--- src/rtl/dtw_result_filter.sv ---
// dtw_result_filter: drains 3-word DTW result records (qid, position, cost) from the
// core's sink FIFO. It classifies each record against a cost threshold and can drop
// non-matching records. Surviving records are re-emitted as 3-beat AXI-Stream packets.
// Running record and accept counters are kept for the driver.
module dtw_result_filter #(
    parameter int unsigned AXIS_WIDTH = 32,
    parameter int unsigned CNT_WIDTH  = 32
) (
    input  logic                  clk,
    input  logic                  rst,
    input  logic                  filter_en,
    input  logic [15:0]           threshold,
    input  logic                  stats_clr,
    output logic                  fifo_rden,
    input  logic                  fifo_empty,
    input  logic [31:0]           fifo_data,
    output logic [AXIS_WIDTH-1:0] m_axis_tdata,
    output logic                  m_axis_tvalid,
    input  logic                  m_axis_tready,
    output logic                  m_axis_tlast,
    output logic [CNT_WIDTH-1:0]  rec_count,
    output logic [CNT_WIDTH-1:0]  acc_count,
    output logic [1:0]            dbg_state
);

    typedef enum logic [1:0] {
        StFetch  = 2'd0,
        StDecide = 2'd1,
        StEmit   = 2'd2
    } state_e;

    state_e                state_q;
    logic [1:0]            issued_q;
    logic [1:0]            captured_q;
    logic                  rd_pending_q;
    logic [1:0]            beat_q;
    logic [31:0]           qid_q;
    logic [31:0]           pos_q;
    logic [15:0]           cost_q;
    logic                  match_q;
    logic [AXIS_WIDTH-1:0] tdata_q;
    logic                  tvalid_q;
    logic                  tlast_q;
    logic [CNT_WIDTH-1:0]  rec_q;
    logic [CNT_WIDTH-1:0]  acc_q;
    logic                  match_d;

    // FIFO read request and the threshold comparison used in DECIDE.
    always_comb begin
        fifo_rden = !rst && (state_q == StFetch) && !fifo_empty && (issued_q != 2'd3);
        match_d   = (cost_q <= threshold);
    end

    // Record FSM: fetch 3 words, classify, then stream the beats out.
    always_ff @(posedge clk) begin
        if (rst) begin
            state_q      <= StFetch;
            issued_q     <= 2'd0;
            captured_q   <= 2'd0;
            rd_pending_q <= 1'b0;
            beat_q       <= 2'd0;
            qid_q        <= 32'd0;
            pos_q        <= 32'd0;
            cost_q       <= 16'd0;
            match_q      <= 1'b0;
            tdata_q      <= '0;
            tvalid_q     <= 1'b0;
            tlast_q      <= 1'b0;
        end else begin
            // FIFO read data arrives one cycle after the request.
            rd_pending_q <= fifo_rden;
            unique case (state_q)
                StFetch: begin
                    if (fifo_rden) begin
                        issued_q <= issued_q + 2'd1;
                    end
                    if (rd_pending_q) begin
                        case (captured_q)
                            2'd0:    qid_q  <= fifo_data;
                            2'd1:    pos_q  <= fifo_data;
                            default: cost_q <= fifo_data[15:0];
                        endcase
                        if (captured_q == 2'd2) begin
                            captured_q <= 2'd0;
                            issued_q   <= 2'd0;
                            state_q    <= StDecide;
                        end else begin
                            captured_q <= captured_q + 2'd1;
                        end
                    end
                end
                StDecide: begin
                    match_q <= match_d;
                    if (filter_en && !match_d) begin
                        state_q <= StFetch;
                    end else begin
                        state_q  <= StEmit;
                        beat_q   <= 2'd0;
                        tvalid_q <= 1'b1;
                        tdata_q  <= qid_q;
                        tlast_q  <= 1'b0;
                    end
                end
                StEmit: begin
                    if (tvalid_q && m_axis_tready) begin
                        case (beat_q)
                            2'd0: begin
                                tdata_q <= pos_q;
                                beat_q  <= 2'd1;
                            end
                            2'd1: begin
                                tdata_q <= {match_q, 15'b0, cost_q};
                                tlast_q <= 1'b1;
                                beat_q  <= 2'd2;
                            end
                            default: begin
                                tvalid_q <= 1'b0;
                                tlast_q  <= 1'b0;
                                beat_q   <= 2'd0;
                                state_q  <= StFetch;
                            end
                        endcase
                    end
                end
                default: state_q <= StFetch;
            endcase
        end
    end

    // Statistics counters; a clear overrides a same-cycle increment.
    always_ff @(posedge clk) begin
        if (rst || stats_clr) begin
            rec_q <= '0;
            acc_q <= '0;
        end else if (state_q == StDecide) begin
            rec_q <= rec_q + 1'b1;
            acc_q <= acc_q + {{(CNT_WIDTH-1){1'b0}}, match_d};
        end
    end

    assign m_axis_tdata  = tdata_q;
    assign m_axis_tvalid = tvalid_q;
    assign m_axis_tlast  = tlast_q;
    assign rec_count     = rec_q;
    assign acc_count     = acc_q;
    assign dbg_state     = state_q;

endmodule

--- config.mk ---
export PLATFORM = asap7
export DESIGN_NAME = dtw_result_filter
export DESIGN_NICKNAME = d
export VERILOG_FILES = /design/src/rtl/dtw_result_filter.sv
export SDC_FILE = /design/constraint.sdc
export NUM_CORES = 1
export LEC_CHECK = 0
export BUFFER_PORTS_ARGS = -buffer_cell BUFx4_ASAP7_75t_R
export CAP_MARGIN = 5
export CORE_UTILIZATION = 45
export CORNER = TC
export CTS_CLUSTER_SIZE = 30
export DETAILED_ROUTE_END_ITERATION = 6
export PLACE_DENSITY = 0.67
export SLEW_MARGIN = 15
export SYNTH_ARGS = -nofsm -noshare
export SYNTH_HDL_FRONTEND = slang
export SYNTH_SLANG_ARGS = --single-unit
--- constraint.sdc ---
# times in ps, capacitances in fF
create_clock -name clk -period 580 [get_ports clk]
set_input_delay 116 -clock clk [delete_from_list [all_inputs] [get_ports clk]]
set_output_delay 116 -clock clk [all_outputs]
set_load 10 [all_outputs]
### Word-level counts from Yosys, hierarchy flattened

Cells that the tools add are included.
W data, S select, Z words.

* register bits after elaboration: 188
* input port bits: 54
* output and inout port bits: 101
* word-level logic and storage cells: 83

* add/sub/neg operators: 4
* order comparisons: 1
* equal/unequal tests: 13
* multiplexer cells: 26
* bitwise operators: 1
* reduce and logical (&&, ||, !) cells: 24

Operators with widths (number)
* $pmux W32 S2: 2
* $mux W32: 2
* $add A32 B1 Y32: 1
* $add A32 B1 Y32 const B: 1
* $mux W2: 11
* $le A16 B16 Y1: 1
* $reduce_and A4 Y1: 4
* $ne A2 B2 Y1 const B: 6
* $reduce_and A3 Y1: 4
* $pmux W2 S2: 2
* $eq A2 B1 Y1 const B: 3
* $logic_not A2 Y1: 3
* $pmux W1 S2: 3
* $pmux W2 S3: 1
* $logic_and A1 B1 Y1: 5
* $mux W1: 5
* $add A2 B1 Y2 const B: 2
* $eq A2 B2 Y1 const B: 2
* $reduce_or A2 Y1: 2
* $logic_not A1 Y1: 3
* $ne A3 B3 Y1 const B: 1
* $ne A2 B1 Y1 const B: 1
* $reduce_and A2 Y1: 1
* $reduce_bool A2 Y1: 1
* other kinds (2): 2

### Logic depth before layout (Yosys ltp)

Gate-level depths: netlist of run 1.

* depth in word-level cells: 7
* gate-level depth with buffers: 9
* mapped depth without buffers: 7

### Least setup slack after synthesis of run 1

No wires, ideal clock.

* path type: input-to-reg
* start: input threshold[0]
* end: register acc_q[10], in the netlist acc_count[10]
* library setup time: 20.7 ps
* arrival time: 408.8 ps
* slack: 150.6 ps
* stages on the path: 8
* path buffers: 1
* path through: XNOR2x2 -> OR5x1 -> OA211x2 -> OA21x2 -> OR5x2 -> BUFx6f -> OR5x1 -> OAI21x1

* longest elaborated chain between the ends: 2

Ends and longest elaborated chain
* from (decl): RTL line 12 `input logic [15:0] threshold,`
* $le A16 B16 Y1: RTL line 51 `match_d = (cost_q <= threshold);`
* $add A32 B1 Y32: RTL line 137 `acc_q <= acc_q + {{(CNT_WIDTH-1){1'b0}}, match_d};`
* to (signal assigned): RTL line 137
* to (decl): RTL line 45 `logic [CNT_WIDTH-1:0] acc_q;`

No other way between the ends.
A chain may end at the register's enable or synchronous reset.

### Final worst setup path of run 1

* start: register acc_q[4], in the netlist acc_count[4]
* end: output acc_count[4]

RTL lines
* to (decl): RTL line 22 `output logic [CNT_WIDTH-1:0] acc_count,`

No word-level cell between the ends.

==> results of run 1 <==
[worst reg2reg max path: cells and delay by family (launching register included)]
family	cells	stage delay (ps)
compound gates	4	151
xor+xnor	1	46
buf+inv	1	57
flops	1	74
simple gates	2	84
[path summary, 6_finish.rpt]
path	end	slack, ps	cells after the start
max	acc_count[4]	114	2
min	acc_count[10]	60	3
max reg2reg	m_axis_tdata[31]	152	8
min reg2reg	m_axis_tlast	61	1
[area by class of cell]
cell class | count | area, um2
fillers | 1526 | 136
multi-input cells | 632 | 68.3
flip-flops and latches | 188 | 54.8
repair buffers | 165 | 16.7
inverters | 156 | 6.85
clock inverters | 15 | 4.14
well taps | 126 | 3.67
clock buffers | 17 | 3.37
[placed cells by master (no fill, tap or decap), types with 7 or more instances in the layout]
cell	count
OA211x2	122
OAI21x1	15
OR3x1	46
BUFx4	155
XOR2x2	8
NAND2x1	119
AND5x1	14
AND2x2	38
OR5x1	16
INVx1	154
DFFHQNx1	188
OA22x2	18
OR4x1	40
NOR2x1	16
XNOR2x2	26
AOI211x1	19
AO221x1	18
AND4x1	7
AND3x1	45
AO21x1	20
BUFx10	16
OR2x2	21
BUFx3	10
[sequential cells by signal, summed over array words and instances, names as in the netlist, 16 cells and up]
signal,cells
rec_count,32
acc_count,32
cost_q,16
pos_q,32
qid_q,32
m_axis_tdata,32
[per-stage QoR]
stage               instance area [um2]  hold WS [ps]  setup slack (ps)  utilization [%]  std cells
CTS                                 158          60.7               118             53.7       1299
detailed placement                  150          61.1              99.1             51.2       1267
finish                              158          60.2               114             53.7       1299
floorplan                           135          55.1               151                -       1041
global route                        158          55.6              95.5             53.7       1299
global placement                    150          57.9               102             51.2       1267
[cells by family (layout without fill, tap and decap cells)]
logic type / Yosys count / count (layout) / share of synthesized area [%]
AOI/OAI and AO/OA: 222 / 222 / 20.4
adders and majority gates: 4 / 4 / 0.389
xor gates and xnor gates: 37 / 37 / 4.43
and+or+nand+nor: 369 / 369 / 25.4
DFF: 188 / 188 / 40.6
buffers and inverters: 221 / 353 / 8.75
[power groups by stage]
stage	sequential (mW)	clock [mW]	combinational, mW
detailed placement	0.416	0	0.0570
floorplan	0.415	0	0.0417
global route	0.400	0.353	0.0600
finish	0.400	0.337	0.0572
global placement	0.416	0	0.0568
CTS	0.401	0.340	0.0573
[metal layers]
layer,global-route usage (%),up-vias
M1,-,3852
M3,18.2,469
M5,2.26,2
M4,3.03,93
M7,0,-
M2,21.4,5194
M6,0,0
==> metrics.md, run 1 <==
| Metric | Value |
|---|---|
| Outcome | `finished, final reports clean` |
| Final Hold Viols | `0` |
| Post-detail-place hpwl | `1.96 mm` |
| H-tree Lvls | `4` |
| RSZ-0062 raised after global routing | `no` |
| Maximum fanout along the worst path | `18` |
| M4 WL post-DR | `243 um` |
| Required time of the critical path | `464 ps` |
| Post-route DRC | `0` |
| Clk sinks | `188` |
| Starting Density | `45.9%` |
| Max IR drop VDD | `0.00174 V` |
| Bufs and invs on worst path | `2` |
| Vias/cell | `7.40` |
| Synthesized Nets | `1,095` |
| GRT overflow | `0` |
| Die area | `373 um2` |
| Critical path launch point type | `register` |
| Min cycle time layout | `466 ps` |
| Fin Clk Skew | `9.38 ps` |
| Share of cells above drive strength 1 | `38.1%` |
| CP Class | `reg -> out` |
| Most instantiated library cell after synthesis | `DFFHQNx1` |
| DR top layer | `M6` |
| Cell accounting for the most synthesized area | `DFFHQNx1` |
| Sw Ratio | `28.0%` |
| Critical Path Sink Type | `primary output` |
| Worst skew pair latency | `90 ps` |
| M2 Wirelength | `1.15 mm` |
| Pwr Density | `5030 nW/um2` |
| Largest cells by area after synthesis | `DFFHQNx1 (41%), OA211x2 (11%), NAND2x1 (7.7%), INVx1 (5.0%), XNOR2x2 (3.1%)` |
| Seq/Total Area, Yosys | `40.6%` |
| Critical Path AT | `350 ps` |
| Synth cell count leaders | `DFFHQNx1 (188), INVx1 (155), OA211x2 (122)` |
| Mapped Cells | `1,041` |
| Clock group share of total power | `42.4%` |
| Internal power | `572 uW` |
| Max-cap violations | `0` |
| Total Nets Final | `1,214` |
| Diodes inserted | `0` |
| Mapped Area | `135 um2` |
| Worst Hold Class | `in -> reg` |
| #FFs+latches synth | `188` |
| DIE WIDTH | `19.3 um` |
| Die Height | `19.3 um` |
| Largest stage delay on the critical path | `110 ps` |
| Tcrit/Tclk final | `80.4%` |
| Initial DRC count | `343` |
| Yosys cell types | `36` |
| Worst-Margin Slew | `262 ps` |
| P&R area growth vs syn | `17.0%` |
| Cell family with most CP delay | `buffers and inverters` |
| Worst path cell trace | `INVx1 > BUFx4` |
| Setup TNS Final | `0 ps` |
| Core Area | `294 um2` |
| Maximum buffer depth of the clock tree | `2` |
| Synth top area share | `40.6%` |
| TritonCTS buffer count | `17` |
| Sw Pwr | `223 uW` |
| Total power | `795 uW` |
| Gpl congestion | `0.534` |
| Main synth FF type | `DFFHQNx1` |
| Slowest CP cell | `DFFHQNx1` |
| Total number of vias | `9,610` |
| Post_cts resized | `0` |
| DR pass1 iterations | `4` |
| Global-route wire length before repair | `4.45 mm` |
| Largest net degree at the start of global routing | `102` |
| Synth warn | `1` |
| Slew Viols, Final | `0` |
| Root buffer cell | `BUFx4` |
| Rel. slew slack | `18.0%` |
| Share of power burned in registers | `50.4%` |
| Post-CTS Hold Buffers | `0` |
| Post-route ant nets | `0` |
| Routed Wire Length | `2.83 mm` |
| GRT Total Usage | `9.21%` |
| Endpoints failing setup | `0` |
| Leak | `159 nW` |
| Buffers on Ports | `154` |
| Crit path from | `acc_count[4]` |
| Post-synthesis area per instance | `0.130 um2` |
| DR WL M3 | `1.34 mm` |
| CTS tree | `done` |
| WL/cell | `2.17 um` |
| Row count | `63` |
| Clock transition at path regs | `20 ps` |
| Setup Buffers After CTS | `0` |
| Number of global-route vias before repair | `8,969` |
| Worst r2r src | `cost_q[15]` |
| F_max | `2140 MHz` |
| Min-delay src | `stats_clr` |
| Gate power share | `7.2%` |
| Io pins | `155` |
| Share of flip-flops with an asynchronous set or reset | `0%` |
Note: power is estimated with default switching activity, not from simulation.
==> inputs of run 2 (changes only) <==
--- a/config.mk
+++ b/config.mk
@@ -5,13 +5,14 @@
 export SDC_FILE = /design/constraint.sdc
 export NUM_CORES = 1
 export LEC_CHECK = 0
+export ABC_AREA = 1
 export BUFFER_PORTS_ARGS = -buffer_cell BUFx4_ASAP7_75t_R
 export CAP_MARGIN = 5
 export CORE_UTILIZATION = 45
 export CORNER = TC
 export CTS_CLUSTER_SIZE = 30
 export DETAILED_ROUTE_END_ITERATION = 6
-export PLACE_DENSITY = 0.67
+export PLACE_DENSITY = 0.69
 export SLEW_MARGIN = 15
 export SYNTH_ARGS = -nofsm -noshare
 export SYNTH_HDL_FRONTEND = slang
==> constraint.sdc (replaced) <==
# times in ps, capacitances in fF
create_clock -name clk -period 420 [get_ports clk]
set_input_delay 84 -clock clk [delete_from_list [all_inputs] [get_ports clk]]
set_output_delay 84 -clock clk [all_outputs]
set_load 10 [all_outputs]
==> metrics.md, run 2 <==
| Metric | Value |
|---|---|
| DP Area | `160 um2 (+6.3%)` |
| Post-CTS Hold Buffers | `0 (unchanged)` |
| Final instance area | `167 um2 (+5.7%)` |
| Buffers on Ports | `154 (unchanged)` |
| WL/cell | `2.05 um (-5.5%)` |
| Clk sinks | `188 (unchanged)` |
| GRT Total Usage | `9.27% (+0.051 points)` |
| Most instantiated library cell after synthesis | `DFFHQNx1` |
| RSZ-0062 raised after global routing | `no` |
| Leak | `165 nW (+4.1%)` |
| Worst path cell trace | `AND2x2 > INVx1 > OR3x1 > INVx1 > OA21x2 > BUFx4` |
| Post-synthesis area per instance | `0.125 um2 (-3.3%)` |
| Synth top area share | `38.4% (-2.2 points)` |
| Starting Density | `45.7% (-0.17 points)` |
| Initial DRC count | `208 (-39%)` |
| Cell family with most CP delay | `flip-flops` |
| Largest net degree at the start of global routing | `52 (-49%)` |
| Critical Path Sink Type | `primary output` |
| Share of flip-flops with an asynchronous set or reset | `0% (unchanged)` |
| Die Height | `19.8 um (+2.5%)` |
| Critical path launch point type | `register` |
| Io pins | `155 (unchanged)` |
| Slew Viols, Final | `0 (unchanged)` |
| Setup TNS Final | `0 ps (unchanged)` |
| Slowest CP cell | `DFFHQNx2` |
| Final Hold Viols | `0 (unchanged)` |
| Post-detail-place hpwl | `2.12 mm (+7.9%)` |
| Commonest cells after routing, fill and taps aside | `DFFHQNx1 (187), INVx1 (179), BUFx4 (155)` |
| Seq/Total Area, Yosys | `38.4% (-2.2 points)` |
| Core Area | `312 um2 (+6.1%)` |
| Critical Path AT | `321 ps (-30 ps)` |
| Total Nets Final | `1,339 (+10%)` |
| P&R area growth vs syn | `17.0% (about the same)` |
| Tcrit/Tclk final | `96.4%` |
| Bufs and invs on worst path | `3 (+1)` |
| Cell accounting for the most synthesized area | `DFFHQNx1` |
| GRT overflow | `0 (unchanged)` |
| Mapped Area | `143 um2 (+5.7%)` |
| Synth cell count leaders | `DFFHQNx1 (188), INVx1 (182), OA21x2 (119)` |
| DR pass1 iterations | `4 (unchanged)` |
| Worst skew pair latency | `89 ps (about the same)` |
| Main synth FF type | `DFFHQNx1` |
| Commonest non-fill, non-tap cell in the layout | `DFFHQNx1` |
| Maximum fanout along the worst path | `6 (-12)` |
| Endpoints failing setup | `0 (unchanged)` |
| Synth warn | `1 (unchanged)` |
| Yosys cell types | `35 (-2.8%)` |
| Fin Clk Skew | `7.66 ps (-1.72 ps)` |
| Clock group share of total power | `26.8% (-16 points)` |
| Setup Buffers After CTS | `0 (unchanged)` |
| Gate power share | `33.8% (+27 points)` |
| Max-cap violations | `0 (unchanged)` |
| Outcome | `finished, final reports clean` |
| TritonCTS buffer count | `17 (unchanged)` |
| Clock transition at path regs | `21 ps (about the same)` |
| Global-route wire length before repair | `4.66 mm (+4.9%)` |
| H-tree Lvls | `4 (unchanged)` |
| CP Class | `reg -> out` |
| Number of global-route vias before repair | `9,424 (+5.1%)` |
| Maximum buffer depth of the clock tree | `2 (unchanged)` |
| Rel. slew slack | `44.3% (+26 points)` |
| Required time of the critical path | `336 ps (-128 ps)` |
| Post_cts resized | `0 (unchanged)` |
| Sw Pwr | `656 uW (+190%)` |
| Mapped Cells | `1,138 (+9.3%)` |
| Post-route ant nets | `0 (unchanged)` |
| Die area | `392 um2 (+5.1%)` |
| Gpl congestion | `0.530 (-0.81%)` |
| Max IR drop VDD | `0.00289 V (+66%)` |
| Worst Hold Class | `in -> reg` |
| Vias/cell | `7.09 (-4.1%)` |
| CTS tree | `done` |
| DIE WIDTH | `19.8 um (+2.5%)` |
| Routed Wire Length | `2.93 mm (+3.9%)` |
| Fill cell count | `1,650 (+8.1%)` |
| Pwr Density | `11,000 nW/um2 (+120%)` |
| Largest stage delay on the critical path | `75 ps (-36 ps)` |
| Largest cells by area after synthesis | `DFFHQNx1 (38%), OA21x2 (8.5%), NAND2x1 (5.8%), INVx1 (5.6%), NOR2x1 (5.3%)` |
| F_max | `2470 MHz` |
| Row count | `65 (+3.2%)` |
| Share of cells above drive strength 1 | `35.4% (-2.7 points)` |
| #FFs+latches synth | `188 (unchanged)` |
| Worst-Margin Slew | `178 ps (-84.2 ps)` |
| Total power | `1.84 mW (+130%)` |
| Internal power | `1.19 mW (+110%)` |
| Share of power burned in registers | `39.4% (-11 points)` |
| Synthesized Nets | `1,192 (+8.9%)` |
| Sw Ratio | `35.6% (+7.6 points)` |
| Most frequent CP cell | `INVx1` |
| Total number of vias | `10.1k (+5.4%)` |
| Min cycle time layout | `405 ps` |
| Root buffer cell | `BUFx4` |
| Post-route DRC | `0 (unchanged)` |
| Diodes inserted | `0 (unchanged)` |
## run 2: cell count changes after synthesis, sizes merged, moves of 37 or more
cell | before | now
AOI21 | 2 | 54
AO21 | 20 | 65
OA211 | 122 | 60
OA21 | 6 | 119
NOR2 | 16 | 95
OAI21 | 15 | 53
OR4 | 41 | 0
OR3 | 46 | 9
## run 2: cells by family (layout without fill, tap and decap cells)
kind of cell / Yosys count / after routing / share of synthesized area (%)
AND/OR/NAND/NOR: 346 / 346 / 24.5
buffers and inverters: 236 / 396 / 9.00
XOR/XNOR: 14 / 14 / 1.57
AO/OA/AOI/OAI: 354 / 354 / 26.5
flip-flops: 188 / 188 / 38.4
## run 2: path summary, 6_finish.rpt
path,startpoint,endpoint,slack (ps),depth (start not counted)
worst max-delay path,dbg_state[1],fifo_rden,15,6
worst min-delay path,fifo_data[17],pos_q[17],26,2
worst max register to register,cost_q[15],m_axis_tdata[4],40,11
worst min register to register,m_axis_tvalid,m_axis_tvalid,52,1
## run 2: routing by layer
layer	GRT usage, %	wire length (um)	vias to the layer above
M1	-	-	4048
M2	21.6	1190	5522
M3	18.4	1400	467
M4	2.94	256	90
M5	2.27	83	0
M6	0	0	0
M7	0	0	-
## run 2: layout make-up
| class | count | area, um2 | share of cell area (%) |
|---|---|---|---|
| inverters | 186 | 8.28 | 4.96 |
| repair buffers | 178 | 18.0 | 10.8 |
| clock inverters | 11 | 2.14 | 1.28 |
| well taps | 130 | 3.79 | 2.27 |
| multi-input cells | 714 | 75.0 | 44.9 |
| clock buffers | 21 | 4.88 | 2.93 |
| flip-flops and latches | 188 | 54.8 | 32.9 |
## run 2: worst register-to-register path, stage delays in order (launching register included)
cell      delay [ps]
DFFHQNx1          74
XOR2x2            42
NAND2x2           18
NOR2x2            21
NAND3x2           22
INVx3             14
NAND2x2           18
AND3x2            34
NOR2x2            20
NOR2x2            19
BUFx6f            34
OA21x2            48
## run 2: through the flow
stage | hold slack, ps | setup WS (ps) | cells | utilization, %
2_1_floorplan | 50.3 | 40.7 | 1138 | -
3_3_place_gp | 51.6 | 21.5 | 1396 | 51.3
3_5_place_dp | 52.3 | 16.9 | 1396 | 51.3
4_1_cts | 21.8 | 5.20 | 1428 | 53.5
5_1_grt | 19.3 | 2.54 | 1428 | 53.5
6_report | 25.9 | 15.3 | 1428 | 53.5
## run 2: power by group through the flow
stage	Clock [mW]	Combinational [mW]	Sequential, mW
floorplan	0	0.516	0.741
global placement	0	0.623	0.749
detailed placement	0	0.625	0.748
CTS	0.498	0.628	0.727
global route	0.513	0.650	0.730
finish	0.493	0.623	0.726
==> inputs of run 3 (changes only) <==
--- a/config.mk
+++ b/config.mk
@@ -12,7 +12,9 @@
 export CORNER = TC
 export CTS_CLUSTER_SIZE = 30
 export DETAILED_ROUTE_END_ITERATION = 6
+export GPL_TIMING_DRIVEN = 0
 export PLACE_DENSITY = 0.69
+export SKIP_LAST_GASP = 1
 export SLEW_MARGIN = 15
 export SYNTH_ARGS = -nofsm -noshare
 export SYNTH_HDL_FRONTEND = slang
==> metrics.md, run 3 (synthesis gave the netlist of run 2 again) <==
| Metric | Value |
|---|---|
| Commonest cells after routing, fill and taps aside | `DFFHQNx1 (187), INVx1 (182), BUFx4 (155)` |
| Largest stage delay on the critical path | `75 ps (about the same)` |
| Die area | `392 um2 (unchanged)` |
| WHS Path Cells | `2 (unchanged)` |
| Most frequent CP cell | `INVx1` |
| R2R depth | `12 (+1)` |
| Worst-Margin Slew | `84.3 ps (-93.8 ps)` |
| Maximum fanout along the worst path | `6 (unchanged)` |
| Pwr Density | `10,800 nW/um2 (-1.8%)` |
| Worst skew pair latency | `87 ps (-2 ps)` |
| TritonCTS buffer count | `17 (unchanged)` |
| Rel. slew slack | `73.7% (+29 points)` |
| Share of cells above drive strength 1 | `36.4% (+1.0 points)` |
| Maximum buffer depth of the clock tree | `2 (unchanged)` |
| Final Hold Viols | `0 (unchanged)` |
| Total power | `1.83 mW (-0.83%)` |
| Total Nets Final | `1,365 (+1.9%)` |
| Post-route ant nets | `0 (unchanged)` |
| GRT overflow | `0 (unchanged)` |
| Hold EP | `pos_q[23]` |
| DR pass1 iterations | `4 (unchanged)` |
| Vias/cell | `7.07 (-0.32%)` |
| CTS tree | `done` |
| Min-delay src | `fifo_data[23]` |
| Number of global-route vias before repair | `9,585 (+1.7%)` |
| Total number of vias | `10.3k (+1.5%)` |
| Tcrit/Tclk final | `95.7% (-0.61 points)` |
| H-tree Lvls | `4 (unchanged)` |
| Diodes inserted | `0 (unchanged)` |
| Post-route DRC | `0 (unchanged)` |
| Endpoints failing setup | `0 (unchanged)` |
| Largest net degree at the start of global routing | `18 (-65%)` |
| CP Class | `reg -> out` |
| Starting Density | `45.7% (unchanged)` |
| Commonest non-fill, non-tap cell in the layout | `DFFHQNx1` |
| Post-CTS Hold Buffers | `0 (unchanged)` |
| F_max | `2490 MHz (+0.64%)` |
| Post_cts resized | `0 (unchanged)` |
| Required time of the critical path | `336 ps (about the same)` |
| Io pins | `155 (unchanged)` |
| Setup Buffers After CTS | `0 (unchanged)` |
| Critical Path Sink Type | `primary output` |
| Row count | `65 (unchanged)` |
| Global-route wire length before repair | `4.80 mm (+3.0%)` |
| Die Height | `19.8 um (unchanged)` |
| R2r setup slk | `22 ps (-19 ps)` |
| Buffers on Ports | `154 (unchanged)` |
| Worst Hold Class | `in -> reg` |
| Routed Wire Length | `3.08 mm (+4.9%)` |
| Fin Clk Skew | `6.69 ps (-0.969 ps)` |
| Core Area | `312 um2 (unchanged)` |
| RSZ-0062 raised after global routing | `no` |
| Critical path launch point type | `register` |
| Max-cap violations | `0 (unchanged)` |
| Slew Viols, Final | `0 (unchanged)` |
| Clk sinks | `188 (unchanged)` |
| Bufs and invs on worst path | `3 (unchanged)` |
| Root buffer cell | `BUFx4` |
| Worst r2r dst | `m_axis_tdata[5]` |
| Initial DRC count | `128 (-38%)` |
| Critical Path AT | `318 ps (-3 ps)` |
| Post-detail-place hpwl | `2.38 mm (+12%)` |
| Clock transition at path regs | `21 ps (about the same)` |
| Worst r2r src | `cost_q[15]` |
| Leak | `167 nW (+1.3%)` |
| DIE WIDTH | `19.8 um (unchanged)` |
| Gpl congestion | `0.546 (+3.0%)` |
| Setup TNS Final | `0 ps (unchanged)` |
| Max IR drop VDD | `0.00335 V (+16%)` |
| Worst path cell trace | `AND2x2 > INVx1 > OR3x1 > INVx1 > OA21x2 > BUFx4` |
| Slowest CP cell | `DFFHQNx1` |
| Outcome | `finished, final reports clean` |
| Cell family with most CP delay | `flip-flops` |
| WL/cell | `2.12 um (+3.0%)` |
| Min cycle time layout | `402 ps (-2.57 ps)` |
| P&R area growth vs syn | `18.1%` |
| GRT Total Usage | `9.66% (+0.39 points)` |
[run 3: through the flow]
step                cells  utilization (%)  cell area [um2]  setup WS (ps)  hold WS [ps]
floorplan            1138                -              143           40.7          50.3
global placement     1422             52.0              162           2.72          51.5
detailed placement   1422             52.0              162           1.89          52.3
CTS                  1454             54.0              168           7.44          23.6
global route         1454             54.0              168           3.06          19.2
finish               1454             54.0              168           17.9          26.4
[run 3: layout make-up]
class / instances / area [um2]
fill: 1691 / 143
multi-input combinational: 714 / 75.0
sequential: 188 / 54.8
timing repair buffer: 154 / 15.7
inverter: 186 / 8.24
buffer: 50 / 4.59
clock buffer: 20 / 4.36
tap: 130 / 3.79
clock inverter: 12 / 2.00
[run 3: worst register-to-register path: stages, from the launching register on]
cell      delay (ps)
DFFHQNx1          76
XOR2x2            43
NAND2x2           18
NOR2x2            21
NAND3x2           23
INVx3             16
NAND2x2           19
AND3x2            34
NOR2x2            20
NOR2x2            49
BUFx12f           36
AOI21x1           18
OA21x2            19
[run 3: per-layer routing]
layer	vias to the layer above	track usage (%)	wire length, um
M1	4100	-	-
M2	5574	22.3	1220
M3	514	19.3	1470
M4	90	2.76	279
M5	0	2.63	106
M6	0	0	0
M7	-	0	0
[run 3: worst max-delay path by stage]
stage                       start                to  slack, ps  cells after the start
global route         dbg_state[0]         fifo_rden          3                      6
floorplan            dbg_state[1]     rec_count[29]         41                     11
CTS                  dbg_state[1]         fifo_rden          7                      6
detailed placement  threshold[15]   m_axis_tdata[7]          2                     12
global placement    threshold[15]  m_axis_tdata[10]          3                     12
finish               dbg_state[0]         fifo_rden         18                      6
[run 3: power by group]
group	switching (mW)	internal, mW
combinational	0.384	0.267
sequential	0.0558	0.670
clock	0.216	0.234
total	0.656	1.17
